===== src/rtl/syncfifo_swc.sv =====
// Single-clock FIFO: register-array storage, registered read data, wrap-bit pointers.
// Define SYNCFIFO_SWC_ALMOST_EN to add almost_full/almost_empty outputs backed by an occupancy counter.
module syncfifo_swc #(
    parameter int DATA_WIDTH      = 32,
    parameter int ADDR_WIDTH      = 4,
    parameter int DEPTH           = 16,
    parameter int ALMOST_FULL_TH  = 14,
    parameter int ALMOST_EMPTY_TH = 2
) (
    input  logic                  clk,
    input  logic                  rst,
    input  logic                  wen,
    input  logic [DATA_WIDTH-1:0] wdata,
    output logic                  full,
    input  logic                  ren,
    output logic [DATA_WIDTH-1:0] rdata,
    output logic                  empty
`ifdef SYNCFIFO_SWC_ALMOST_EN
    ,
    output logic                  almost_full,
    output logic                  almost_empty
`endif
);

    localparam logic [ADDR_WIDTH:0] PTR_ONE = 1;

    logic [DATA_WIDTH-1:0] mem_q [DEPTH];
    logic [ADDR_WIDTH:0]   wptr_q, wptr_d;
    logic [ADDR_WIDTH:0]   rptr_q, rptr_d;
    logic [DATA_WIDTH-1:0] rdata_q, rdata_d;
    logic                  wr_ok;
    logic                  rd_ok;

    // Same slot index with opposite wrap bits means the writer is a full lap ahead.
    assign empty = (wptr_q == rptr_q);
    assign full  = (wptr_q[ADDR_WIDTH-1:0] == rptr_q[ADDR_WIDTH-1:0]) &&
                   (wptr_q[ADDR_WIDTH] != rptr_q[ADDR_WIDTH]);

    assign wr_ok = wen & ~full;
    assign rd_ok = ren & ~empty;
    assign rdata = rdata_q;

    always_comb begin
        wptr_d  = wptr_q;
        rptr_d  = rptr_q;
        rdata_d = rdata_q;
        if (wr_ok) begin
            wptr_d = wptr_q + PTR_ONE;
        end
        if (rd_ok) begin
            rptr_d  = rptr_q + PTR_ONE;
            rdata_d = mem_q[rptr_q[ADDR_WIDTH-1:0]];
        end
    end

    always_ff @(posedge clk or posedge rst) begin
        if (rst) begin
            wptr_q  <= '0;
            rptr_q  <= '0;
            rdata_q <= '0;
        end else begin
            wptr_q  <= wptr_d;
            rptr_q  <= rptr_d;
            rdata_q <= rdata_d;
        end
    end

    // Storage is deliberately left out of reset so it maps onto plain registers/RAM.
    always_ff @(posedge clk) begin
        if (wr_ok) begin
            mem_q[wptr_q[ADDR_WIDTH-1:0]] <= wdata;
        end
    end

`ifdef SYNCFIFO_SWC_ALMOST_EN
    localparam logic [ADDR_WIDTH:0] AF_TH = (ADDR_WIDTH+1)'(ALMOST_FULL_TH);
    localparam logic [ADDR_WIDTH:0] AE_TH = (ADDR_WIDTH+1)'(ALMOST_EMPTY_TH);

    logic [ADDR_WIDTH:0] count_q, count_d;

    always_comb begin
        count_d = count_q;
        case ({wr_ok, rd_ok})
            2'b10:   count_d = count_q + PTR_ONE;
            2'b01:   count_d = count_q - PTR_ONE;
            default: count_d = count_q;
        endcase
    end

    always_ff @(posedge clk or posedge rst) begin
        if (rst) begin
            count_q <= '0;
        end else begin
            count_q <= count_d;
        end
    end

    assign almost_full  = (count_q >= AF_TH);
    assign almost_empty = (count_q <= AE_TH);
`endif

endmodule


===== config.mk =====
export PLATFORM = ihp-sg13g2
export DESIGN_NAME = syncfifo_swc
export DESIGN_NICKNAME = d
export VERILOG_FILES = /design/src/rtl/syncfifo_swc.sv
export SDC_FILE = /design/constraint.sdc
export NUM_CORES = 1
export LEC_CHECK = 0
export ABC_AREA = 1
export ABC_CLOCK_PERIOD_IN_PS = 1100
export BUFFER_PORTS_ARGS = -buffer_cell sg13g2_buf_2
export CAP_MARGIN = 30
export CORE_ASPECT_RATIO = 0.8
export CORE_MARGIN = 22
export CORE_UTILIZATION = 56
export CTS_CLUSTER_SIZE = 8
export DETAILED_ROUTE_END_ITERATION = 16
export PLACE_DENSITY = 0.8
export SYNTH_ARGS = -nofsm -noshare
export SYNTH_HDL_FRONTEND = slang
export SYNTH_SLANG_ARGS = --single-unit

===== constraint.sdc =====
create_clock -name clk -period 1.1 [get_ports clk]
set_input_delay 0.11 -clock clk [delete_from_list [all_inputs] [get_ports clk]]
set_output_delay 0.11 -clock clk [all_outputs]
set_load 0.05 [all_outputs]

; ---- Word-level counts from Yosys, hierarchy flattened
; Memory sizes are Yosys's and may differ from the RTL's. A register that Yosys moved wholly into a read port is not among the register bits.
; Index checks and enable logic that the tools add are counted.
[word_totals]
reg_bits = 10
mem_bits_rw = 512
in_bits = 36
output_inout_bits = 34
wordCells = 15
n_memories = 1
[op_classes]
add_sub_neg = 2
n_eq_ne = 3
mux = 2
bitwise_logic = 4
reduce_logical = 1
[mem_list]
columns = memory, depth, width, rd, rd_clocked_by_memory_dff, wr, line_no
row1 = mem_q, 16, 32, 1, 1, 1, 27  ; logic [DATA_WIDTH-1:0] mem_q [DEPTH];
[op_table]
columns = cell, n
row1 = $add A5 B1 Y5 const B, 2
row2 = $eq A5 B5 Y1, 1
row3 = $eq A4 B4 Y1, 1
row4 = $and A1 B1 Y1, 2
row5 = $mux W1, 2
row6 = $not A1 Y1, 2
row7 = $logic_and A1 B1 Y1, 1
row8 = $ne A1 B1 Y1, 1

; ---- Depth between registers and ports, before layout
; Gate-level depths: netlist of run 1.
[logic_depth]
depth_word = 6
ltp_mapped = 13
ltp_nobuf = 10

; ---- Worst setup path before layout of run 1
; Ideal clock, no wire load.
[synth_path]
path_kind = register to register
from = register rptr_q[1]
to = memory mem_q[5][10]
t_arrival_ns = 1.219
t_required_ns = 0.982
setup_slack_ns = -0.237
path_stages_with_launch = 11
path_buffers = 3
period_less_slack_ns = 1.337
cell_sequence = dfrbpq_1 > buf_8 > xnor2_1 > nand2_2 > nor3_2 > nor3_2 > nand3_1 > buf_4 > buf_2 > nand2_1 > nand2_1
[synth_between]
elab_chain_cells = 6
[synth_rtl]
columns = item, line_no
row1 = start: declaration, 29  ; logic [ADDR_WIDTH:0] rptr_q, rptr_d;
row2 = start signal: assignment, 63  ; rptr_q <= rptr_d;
row3 = $eq A4 B4 Y1, 36  ; assign full = (wptr_q[ADDR_WIDTH-1:0] == rptr_q[ADDR_WIDTH-1:0]) &&
row4 = $logic_and A1 B1 Y1, 36
row5 = via full, 14  ; output logic full,
row6 = $not A1 Y1, 39  ; assign wr_ok = wen & ~full;
row7 = $and A1 B1 Y1, 39
row8 = $mux W1, 70  ; if (wr_ok) begin
row9 = $mux W1 (not written as such), 71  ; mem_q[wptr_q[ADDR_WIDTH-1:0]] <= wdata;
row10 = end: declaration, 27
; The timed path passes the listed nets, and every way through them passes these cells.

; ---- Worst setup path in the final report of run 1
[layout_path]
from = register wptr_q[2]
to = register wptr_q[0]
[layout_between]
elab_chain_cells = 4
[layout_rtl]
columns = item, line_no
row1 = start: declaration, 28  ; logic [ADDR_WIDTH:0] wptr_q, wptr_d;
row2 = start signal: assignment, 62  ; wptr_q <= wptr_d;
row3 = $eq A4 B4 Y1, 36
row4 = $logic_and A1 B1 Y1, 36
row5 = $not A1 Y1, 39
row6 = $and A1 B1 Y1, 39
; No other way between the ends.
; A chain may end at the register's enable or synchronous reset.

==> results.yml, run 1 <==
status:
  outcome: "complete, but fails checks"
  violations: "max-fanout violations, negative setup slack"
power:
  clock_power_share_pct: 19.8
  p_total_mw: 98.3
  p_leak_nw: 1970
  p_int_mw: 69.1
  p_switching_mw: 29.2
  comb_power_share_pct: 35.8
  p_sw_share_pct: 29.7
  p_per_area_nw_per_um2: 1420
  vdd.ir_drop.worst_mv: 29.1
  power_frac_seq_pct: 44.4
clocking:
  clockBufferDepth: 3
  htreeDepth: 4
  clk_latency_ns: 0.36
  tritoncts: "done"
  clock-sinks: 554
  root_buffer: "buf_16"
  clk_pin_slew_ns: 0.03
  numCtsBuffers: 87
timing:
  tightest_slew_ns: 0.262
  min_period_ns: 1.61
  hold_viol: 0
  fin_skew_ns: 0.0213
  timing.final.setup_violations: 556
  grt_setup_unrepaired: "true"
  fin_crit_sh_pct: 147
  tns_ns: -170.05
  max_freq_ghz: 0.620
  max_slew_margin_pct: 89.6
  post-route-worst-setup-slack_ns: -0.513
  drv_fanout: 1
  drv_slew: 0
critical_path:
  critPathSlowestCell: "dfrbpq_1"
  crit_path_start_kind: "flop"
  crit_family: "buffers and inverters"
  max_stage_delay_ns: 0.20
  criticalPathCategory: "flop to flop"
  arrival_ns: 1.83
  end_kind: "flop"
  critPathMaxFanout: 3
  crit_required_ns: 1.32
  crit_top_cell: "buf_1"
  crit_buf_inv: 9
  path_cells: "xnor2_1 > nand2_2 > nor2_2 > nand2_2 > buf_1 > nand3_1 > buf_1 > buf_1 > buf_1 > buf_1 > buf_1 > buf_1 > buf_1 > buf_1 > nand2_2"
synthesis:
  syn_inst: 3156
  syn_avg_cell_area_um2: 16.0
  synth.ff_latch_count: 554
  yosysSeqAreaShare_pct: 53.7
  ys.warnings.count: 1
  syn_area_um2: 50600
  yosysUniqueCellTypes: 25
min_path:
  hp-class: "primary input to flop"
route:
  routed-wl-metal4_um: 18100
  drtIter0Drc: 2641
  wl_metal2_um: 70300
  wire_per_inst_um: 33.8
  routed.top_layer: "Metal5"
  drt.antenna.violating_nets: 0
  wl_metal3_um: 53900
  totalWireLength_um: 143000
  via_count: 27367
  via_per_inst: 6.49
  drc_errors: 0
  detail_route.first_pass.iterations: 5
final_layout:
  layout-drive-gt1-share_pct: 21.1
  diodes: 0
  instances_no_fill: 4219
  syn_to_final_growth_pct: 37.2
  fin_area_um2: 69400
  fin_nets: 4246
  n_fill_cell: 3050
die:
  num_rows: 70
  core_area_um2: 88800
  tap_cells: 0
  die_x_um: 380
  die_area_um2: 119000
  die_h_um: 313
  io_pins: 70
  start_util_pct: 57.0
global_routing:
  grtUsageTotal_pct: 13.6
  antenna_found_initial: 0
  grt_overflow_total: 0
  grt_max_degree: 17
  grt_pass1_wl_um: 189000
  grt_pass1_vias: 25164
place:
  placed_area_um2: 59000
  io_buffers: 69
  place_inst: 4008
  gp_congestion: 0.479
  dp_hpwl_um: 87500
job:
  cap_viol_max_count: 0
-- per-stage QoR --
| step | hold WS [ns] | utilization (%) | setup WS, ns |
|---|---|---|---|
| global route | -0.00388 | 78.2 | -0.547 |
| global placement | 0.271 | 66.5 | -0.338 |
| finish | 0.0439 | 78.2 | -0.513 |
| floorplan | 0.262 | - | -0.235 |
| detailed placement | 0.275 | 66.5 | -0.543 |
| CTS | 0.00571 | 75.2 | -0.252 |
-- cell usage in the layout (no fill, tap or decap) --
master         synthesis  routed
a21oi_1              152     149
a21oi_2                0       3
a22oi_1               27      27
and2_1                29      29
buf_1                101     231
buf_16                10     234
buf_2                 60     150
buf_4                 39      53
buf_8                 77     159
dfrbpq_1             554     548
dfrbpq_2               0       6
dlygate4sd3_1          0      12
inv_1                 66      60
inv_2                  1       7
inv_8                  0       1
nand2_1              870     651
nand2_2               48     267
nand2b_1             231     231
nand3_1              560     560
nor2_1                40      38
nor2_2                 3       5
nor2b_1                3       1
nor2b_2                0       2
nor3_1                 3       3
nor3_2                 3       3
nor4_1                 1       1
o21ai_1              265     265
tiehi                  1     512
xnor2_1               11      11
-- worst reg2reg max path, delay by kind of cell (launching register included) --
family	cells	stage delay, ns
and+or+nand+nor	5	0.41
xor gates and xnor gates	1	0.15
DFF	1	0.20
buffers and inverters	9	0.75
-- layout make-up --
cell class	count	area, um2	area share (%)
sequential	554	27200	39.1
timing repair buffer	741	13900	20.1
tie	512	3720	5.35
multi-input combinational	2246	19800	28.5
clock buffer	98	4450	6.40
inverter	68	396	0.570
-- metal layers --
| layer | GRT usage, % | vias to the layer above |
|---|---|---|
| Metal5 | 0 | - |
| Metal4 | 1.46 | 24 |
| Metal3 | 19.9 | 2013 |
| Metal2 | 34.8 | 12893 |
| Metal1 | - | 12437 |
-- state kept, by name, summed over array words and instances, names as in the netlist --
name,flops
rptr_q,5
wptr_q,5
rdata,32
mem_q,512
-- power groups by stage --
stage | sequential [mW] | combinational (mW) | clock, mW
floorplan | 42.9 | 16.6 | 0
global placement | 42.9 | 27.1 | 0
detailed placement | 43.1 | 27.9 | 0
CTS | 43.1 | 31.1 | 19.3
global route | 44.1 | 37.3 | 20.1
finish | 43.7 | 35.2 | 19.5
-- cells by family after synthesis --
group / count (synthesis) / synth area share, %
xor gates and xnor gates: 11 / 0.316
DFF: 554 / 53.7
and+or+nand+nor: 1791 / 29.1
buffers and inverters: 355 / 8.88
AOI/OAI and AO/OA: 444 / 8.06
other: 1 / 0.0143
-- cells in the mapped netlist --
cell	count	area share, %
a21oi_1	152	2.7
a22oi_1	27	0.58
and2_1	29	0.52
buf_1	101	1.4
buf_16	10	0.90
buf_2	60	1.1
buf_4	39	1.1
buf_8	77	3.6
dfrbpq_1	554	54
inv_1	66	0.71
inv_2	1	0.014
inv_4	1	0.022
nand2_1	870	12
nand2_2	48	1.0
nand2b_1	231	4.1
nand3_1	560	10
nor2_1	40	0.57
nor2_2	3	0.065
nor2b_1	3	0.054
nor3_1	3	0.054
nor3_2	3	0.097
nor4_1	1	0.022
o21ai_1	265	4.8
tiehi	1	0.014
xnor2_1	11	0.32
-- path summary, 6_finish.rpt --
check                                            from                endpoint  slack (ns)  cells past startpoint
worst max-delay path            wptr_q[2]$_DFFE_PP0P_   wptr_q[0]$_DFFE_PP0P_       -0.51                     15
worst min-delay path                        wdata[15]  mem_q[9][15]$_DFFE_PP_        0.04                      3
worst max register to register  wptr_q[2]$_DFFE_PP0P_   wptr_q[0]$_DFFE_PP0P_       -0.51                     15
worst min register to register  mem_q[8][6]$_DFFE_PP_   mem_q[8][6]$_DFFE_PP_        0.28                      2
max in group asynchronous                         rst   rdata[28]$_DFFE_PP0P_        0.69                      4
min in group asynchronous                         rst   rdata[14]$_DFFE_PP0P_        0.16                      3
-- timing repair --
action                                  in CTS  in global routing
endpoints found under the hold margin       35                  0
resized for setup                          289                253
endpoints found under the setup margin     551                555
pin swaps                                   88                167
setup buffers                               55                 55
hold buffers                                12                  0
(Power assumes the default switching activity.)
==> run 2: changes to the inputs <==
--- a/config.mk
+++ b/config.mk
@@ -12,9 +12,10 @@
 export CORE_ASPECT_RATIO = 0.8
 export CORE_MARGIN = 22
 export CORE_UTILIZATION = 56
+export CTS_CLUSTER_DIAMETER = 30
 export CTS_CLUSTER_SIZE = 8
 export DETAILED_ROUTE_END_ITERATION = 16
-export PLACE_DENSITY = 0.8
+export PLACE_DENSITY_LB_ADDON = 0.25
 export SYNTH_ARGS = -nofsm -noshare
 export SYNTH_HDL_FRONTEND = slang
 export SYNTH_SLANG_ARGS = --single-unit
==> results.yml, run 2 (same netlist as run 1, synthesis figures left out) <==
die:
  io_pins: 70
  num_rows: 70
  core_area_um2: 88800
  die_h_um: 313
  tap_cells: 0
  die_area_um2: 119000
  start_util_pct: 57.0
  die_x_um: 380
critical_path:
  path_cells: "xnor2_1 > nand2_2 > buf_1 > nor3_2 > buf_8 > nor3_2 > nand3_1 > buf_2 > buf_8 > buf_2 > nand2_1 > nand2_1"
  max_stage_delay_ns: 0.20
  critPathMaxFanout: 7
  crit_buf_inv: 5
  end_kind: "flop"
  crit_required_ns: 1.36
  critPathSlowestCell: "dfrbpq_2"
  arrival_ns: 1.84
  crit_family: "simple AND/OR/NAND/NOR gates"
  criticalPathCategory: "flop to flop"
  crit_path_start_kind: "flop"
clocking:
  root_buffer: "buf_16"
  clock-sinks: 554
  clockBufferDepth: 4
  numCtsBuffers: 193
  clk_pin_slew_ns: 0.02
  tritoncts: "done"
  clk_latency_ns: 0.40
  htreeDepth: 5
global_routing:
  grt_pass1_vias: 25919
  grt_max_degree: 17
  grt_overflow_total: 0
  antenna_found_initial: 3
  grt_pass1_wl_um: 196000
  grtUsageTotal_pct: 14.1
route:
  via_per_inst: 6.26
  detail_route.first_pass.iterations: 5
  wl_metal3_um: 55600
  wl_metal2_um: 69400
  drc_errors: 0
  routed-wl-metal4_um: 15300
  totalWireLength_um: 141000
  wire_per_inst_um: 32.3
  drtIter0Drc: 2406
  drt.antenna.violating_nets: 0
  via_count: 27290
timing:
  min_period_ns: 1.58
  tightest_slew_ns: 0.319
  max_slew_margin_pct: 87.3
  post-route-worst-setup-slack_ns: -0.480
  grt_setup_unrepaired: "true"
  fin_skew_ns: 0.0140
  whs_ns: 0.0694
  hold_viol: 0
  tns_ns: -175.18
  drv_slew: 0
  timing.final.setup_violations: 555
  max_freq_ghz: 0.633
  drv_fanout: 1
  fin_crit_sh_pct: 144
final_layout:
  n_fill_cell: 2907
  final_common_cell: "nand2_1"
  fin_nets: 4287
  finish.utilization_pct: 81.3
  fin_area_um2: 72200
  largest_reg_flops: 512
  layout-drive-gt1-share_pct: 21.3
  instances_no_fill: 4358
  layout_common_cells: "726 x nand2_1, 560 x nand3_1, 549 x dfrbpq_1, 512 x tiehi, 270 x buf_16"
  syn_to_final_growth_pct: 42.6
power:
  p_per_area_nw_per_um2: 1590
  p_leak_nw: 1860
  p_total_mw: 115
  vdd.ir_drop.worst_mv: 63.4
job:
  cap_viol_max_count: 0
place:
  placed_area_um2: 58700
  dp_hpwl_um: 89800
  place_inst: 3994
  gp_congestion: 0.485
  io_buffers: 69
  preCtsSetupSlack_ns: -0.483
status:
  violations: "max-fanout violations, negative setup slack"
  outcome: "complete, but fails checks"
min_path:
  hp-class: "primary input to flop"
==> run 2: cell count changes in the layout (fill, tap and decap cells not counted), sizes merged <==
| cell | before | now |
|---|---|---|
| inv | 68 | 141 |
| buf | 827 | 887 |
| dlygate4sd3 | 12 | 16 |
| antennanp | 0 | 2 |
==> run 2: metal layers <==
layer | share of wire, % | up-vias | track usage, %
Metal1 | - | 12620 | -
Metal5 | 0.31 | - | 0
Metal2 | 49 | 12778 | 35.1
Metal4 | 11 | 60 | 1.94
Metal3 | 39 | 1832 | 21.1
==> run 2: worst paths after layout <==
check / from / to / slack, ns / cells past startpoint
max: rptr_q[0]$_DFFE_PP0P_ / mem_q[12][24]$_DFFE_PP_ / -0.48 / 12
min: wdata[4] / mem_q[11][4]$_DFFE_PP_ / 0.07 / 3
max reg2reg: rptr_q[0]$_DFFE_PP0P_ / mem_q[12][24]$_DFFE_PP_ / -0.48 / 12
min reg2reg: mem_q[0][1]$_DFFE_PP_ / mem_q[0][1]$_DFFE_PP_ / 0.28 / 2
max in group asynchronous: rst / rptr_q[2]$_DFFE_PP0P_ / 0.68 / 4
min in group asynchronous: rst / rdata[15]$_DFFE_PP0P_ / 0.13 / 3
==> run 2: where the power goes <==
part	switching (mW)	total [mW]	internal, mW
Combinational	17.9	31.8	13.9
Clock	10.3	39.6	29.3
Sequential	3.81	43.6	39.8
Total	32.1	115	83.0
==> run 2: worst reg2reg max path: stages, from the launching register on <==
cell and delay [ns]:
dfrbpq_2 0.20, xnor2_1 0.13, nand2_2 0.06, buf_1 0.09, nor3_2 0.05, buf_8 0.09, nor3_2 0.18, nand3_1 0.19
buf_2 0.13, buf_8 0.10, buf_2 0.09, nand2_1 0.05, nand2_1 0.09
==> run 2: repair_timing <==
| item | 4_1_cts | 5_1_grt |
|---|---|---|
| endpoints found under the hold margin | 54 | 0 |
| hold buffers | 16 | 0 |
| endpoints found under the setup margin | 553 | 556 |
| setup buffers | 27 | 22 |
| pin swaps | 20 | 23 |
| resized for setup | 136 | 148 |
==> run 2: cell type report <==
class	count	area [um2]	share of cell area (%)
Antenna cell	2	10.9	0.0151
Sequential cell	554	27100	37.6
Inverter	68	381	0.528
Clock buffer	227	9990	13.8
Tie cell	512	3720	5.15
Clock inverter	73	526	0.729
Multi-Input combinational cell	2246	19500	27.0
Timing Repair Buffer	676	10900	15.1
==> run 3: changes to the inputs <==
--- a/config.mk
+++ b/config.mk
@@ -5,13 +5,13 @@
 export SDC_FILE = /design/constraint.sdc
 export NUM_CORES = 1
 export LEC_CHECK = 0
-export ABC_AREA = 1
+export ABC_AREA = 0
 export ABC_CLOCK_PERIOD_IN_PS = 1100
 export BUFFER_PORTS_ARGS = -buffer_cell sg13g2_buf_2
 export CAP_MARGIN = 30
 export CORE_ASPECT_RATIO = 0.8
 export CORE_MARGIN = 22
-export CORE_UTILIZATION = 56
+export CORE_UTILIZATION = 55
 export CTS_CLUSTER_DIAMETER = 30
 export CTS_CLUSTER_SIZE = 8
 export DETAILED_ROUTE_END_ITERATION = 16
==> results.yml, run 3 <==
status:
  outcome: "complete, but fails checks"
  violations: "max-fanout violations, negative setup slack"
timing:
  whs_ns: 0.0791
  tightest_slew_ns: 0.259
  grt_setup_unrepaired: "true"
  drv_fanout: 1
  min_period_ns: 1.55
  hold_viol: 0
  post-route-worst-setup-slack_ns: -0.448
  fin_crit_sh_pct: 141
  tns_ns: -175.15
  drv_slew: 0
  timing.final.setup_violations: 556
  max_slew_margin_pct: 89.7
  max_freq_ghz: 0.646
  fin_skew_ns: 0.0162
critical_path:
  crit_required_ns: 1.36
  critPathMaxFanout: 7
  end_kind: "flop"
  rrSetupSlack_ns: -0.45
  worstReg2RegStart: "wptr_q[0]$_DFFE_PP0P_"
  criticalPathCategory: "flop to flop"
  crit_path_start_kind: "flop"
  reg2reg_depth: 9
  arrival_ns: 1.81
  r2r_end: "mem_q[13][21]$_DFFE_PP_"
die:
  tap_cells: 0
  die_h_um: 307
  die_area_um2: 115000
  start_util_pct: 55.6
  num_rows: 69
  core_area_um2: 85800
  io_pins: 70
  die_x_um: 373
route:
  drtIter0Drc: 813
  wl_metal2_um: 53800
  wl_metal3_um: 40300
  detail_route.first_pass.iterations: 5
  via_per_inst: 5.95
  via_count: 16639
  wire_per_inst_um: 34.7
  drc_errors: 0
  routed.top_layer: "Metal5"
  totalWireLength_um: 96900
  routed-wl-metal4_um: 2760
  drt.antenna.violating_nets: 0
place:
  gp_congestion: 0.465
  io_buffers: 69
  dp_hpwl_um: 63400
power:
  vdd.ir_drop.worst_mv: 33.8
  p_total_mw: 107
  p_leak_nw: 2000
  p_per_area_nw_per_um2: 1630
clocking:
  clk_latency_ns: 0.39
  htreeDepth: 5
  tritoncts: "done"
  root_buffer: "buf_16"
  numCtsBuffers: 183
  clockBufferDepth: 4
  clock-sinks: 554
  clk_pin_slew_ns: 0.02
final_layout:
  layout-drive-gt1-share_pct: 21.2
  largest_reg_flops: 512
  seq_area_um2: 27100
  final_common_cell: "mux2_1"
  finish.utilization_pct: 77.1
  n_fill_cell: 2826
  diodes: 0
  fin_nets: 2741
  layout_common_cells: "606 x mux2_1, 549 x dfrbpq_1, 512 x tiehi, 264 x buf_16, 142 x buf_1"
  syn_to_final_growth_pct: 38.6
  multi_input_area_um2: 17400
job:
  cap_viol_max_count: 0
synthesis:
  synth_top_cell_area_share_pct: 56.9
  syn_avg_cell_area_um2: 27.4
  synth_most_common_cell: "mux2_1"
  yosysSeqAreaShare_pct: 56.9
  synthTopCellsByArea: "dfrbpq_1 57%, mux2_1 23%, mux4_1 7.8%"
  synth_ff_type: "dfrbpq_1"
  synth_common_cells: "606 x mux2_1, 554 x dfrbpq_1, 112 x buf_1"
  syn_inst: 1737
  yosysUniqueCellTypes: 29
  ys.warnings.count: 1
  yosysTopAreaCell: "dfrbpq_1"
  synth.ff_latch_count: 554
  syn_area_um2: 47700
global_routing:
  grtUsageTotal_pct: 10.9
  grt_pass1_vias: 18149
  grt_max_degree: 17
  grt_overflow_total: 0
  antenna_found_initial: 0
  grt_pass1_wl_um: 144000
min_path:
  hp-class: "primary input to asynchronous set/reset pin"
==> run 3: cell count changes after synthesis, sizes merged, moves of 10 or more <==
| cell | before | now |
|---|---|---|
| mux2 | 0 | 606 |
| nand2b | 231 | 32 |
| nor3 | 6 | 29 |
| nand3 | 560 | 1 |
| nand4 | 0 | 10 |
| nor2 | 43 | 96 |
| nand2 | 918 | 8 |
| buf | 287 | 199 |
| and2 | 29 | 3 |
| mux4 | 0 | 98 |
| o21ai | 265 | 4 |
| a21oi | 152 | 33 |
| inv | 68 | 4 |
==> run 3: worst max-delay path, stage by stage, from the launching register on <==
cell and delay [ns]:
dfrbpq_2 0.19, buf_1 0.07, buf_1 0.15, nand2_1 0.14
a21oi_2 0.16, buf_1 0.11, nand3b_1 0.18, buf_8 0.18
buf_16 0.10, mux2_1 0.14
==> run 3: layer usage <==
metal / vias to the layer above / global-route usage (%)
Metal3: 341 / 16.6
Metal4: 2 / 0.257
Metal2: 7944 / 27.8
Metal5: - / 0
Metal1: 8352 / -
==> run 3: where the power goes <==
part	switching, mW	total (mW)	internal [mW]
Combinational	10.8	27.4	16.6
Sequential	3.79	44.6	40.8
Clock	9.25	35.4	26.2
==> run 3: cells by family (layout without fill, tap and decap cells) <==
logic type,count (synthesis),after routing,share of synthesized area (%)
xor+xnor,15,15,0.457
simple gates,191,191,3.35
other cells,1,512,0.0152
mux,704,704,30.9
compound gates,69,69,1.45
buf+inv,203,752,6.91
flops,554,554,56.9
==> run 3: worst max path at each step <==
stage	to	from	slack [ns]
2_1_floorplan	mem_q[4][10]$_DFFE_PP_	rptr_q[1]$_DFFE_PP0P_	-0.19
3_3_place_gp	rdata[23]$_DFFE_PP0P_	rptr_q[0]$_DFFE_PP0P_	-0.48
3_5_place_dp	rdata[23]$_DFFE_PP0P_	rptr_q[0]$_DFFE_PP0P_	-0.47
4_1_cts	full	rptr_q[0]$_DFFE_PP0P_	-0.38
5_1_grt	mem_q[13][19]$_DFFE_PP_	wptr_q[0]$_DFFE_PP0P_	-0.51
6_report	mem_q[13][21]$_DFFE_PP_	wptr_q[0]$_DFFE_PP0P_	-0.45
==> run 3: metrics by stage <==
| step | std cells | cell area [um2] | worst slack, ns |
|---|---|---|---|
| final | 2797 | 66100 | -0.448 |
| after global routing | 2797 | 66100 | -0.512 |
| after CTS | 2785 | 65700 | -0.385 |
| after detailed placement | 2443 | 53600 | -0.475 |
| after global placement | 2443 | 53600 | -0.481 |
| after floorplan | 2248 | 51900 | -0.188 |
==> run 3: area by class of cell <==
class                   count  share of cell area, %
clock buffers             202                   13.5
clock inverters            75                  0.728
inverters                   4                 0.0522
multi-input cells         979                   26.4
flip-flops and latches    554                   41.1
tie cells                 512                   5.62
repair buffers            471                   12.6
==> run 3: repair_timing <==
item / CTS / global route
hold buffers: 30 / 0
hold endpoints to repair: 103 / 0
pin swaps: 9 / 10
endpoints found under the setup margin: 556 / 556
gates resized for setup: 199 / 35
setup buffers: 36 / 13
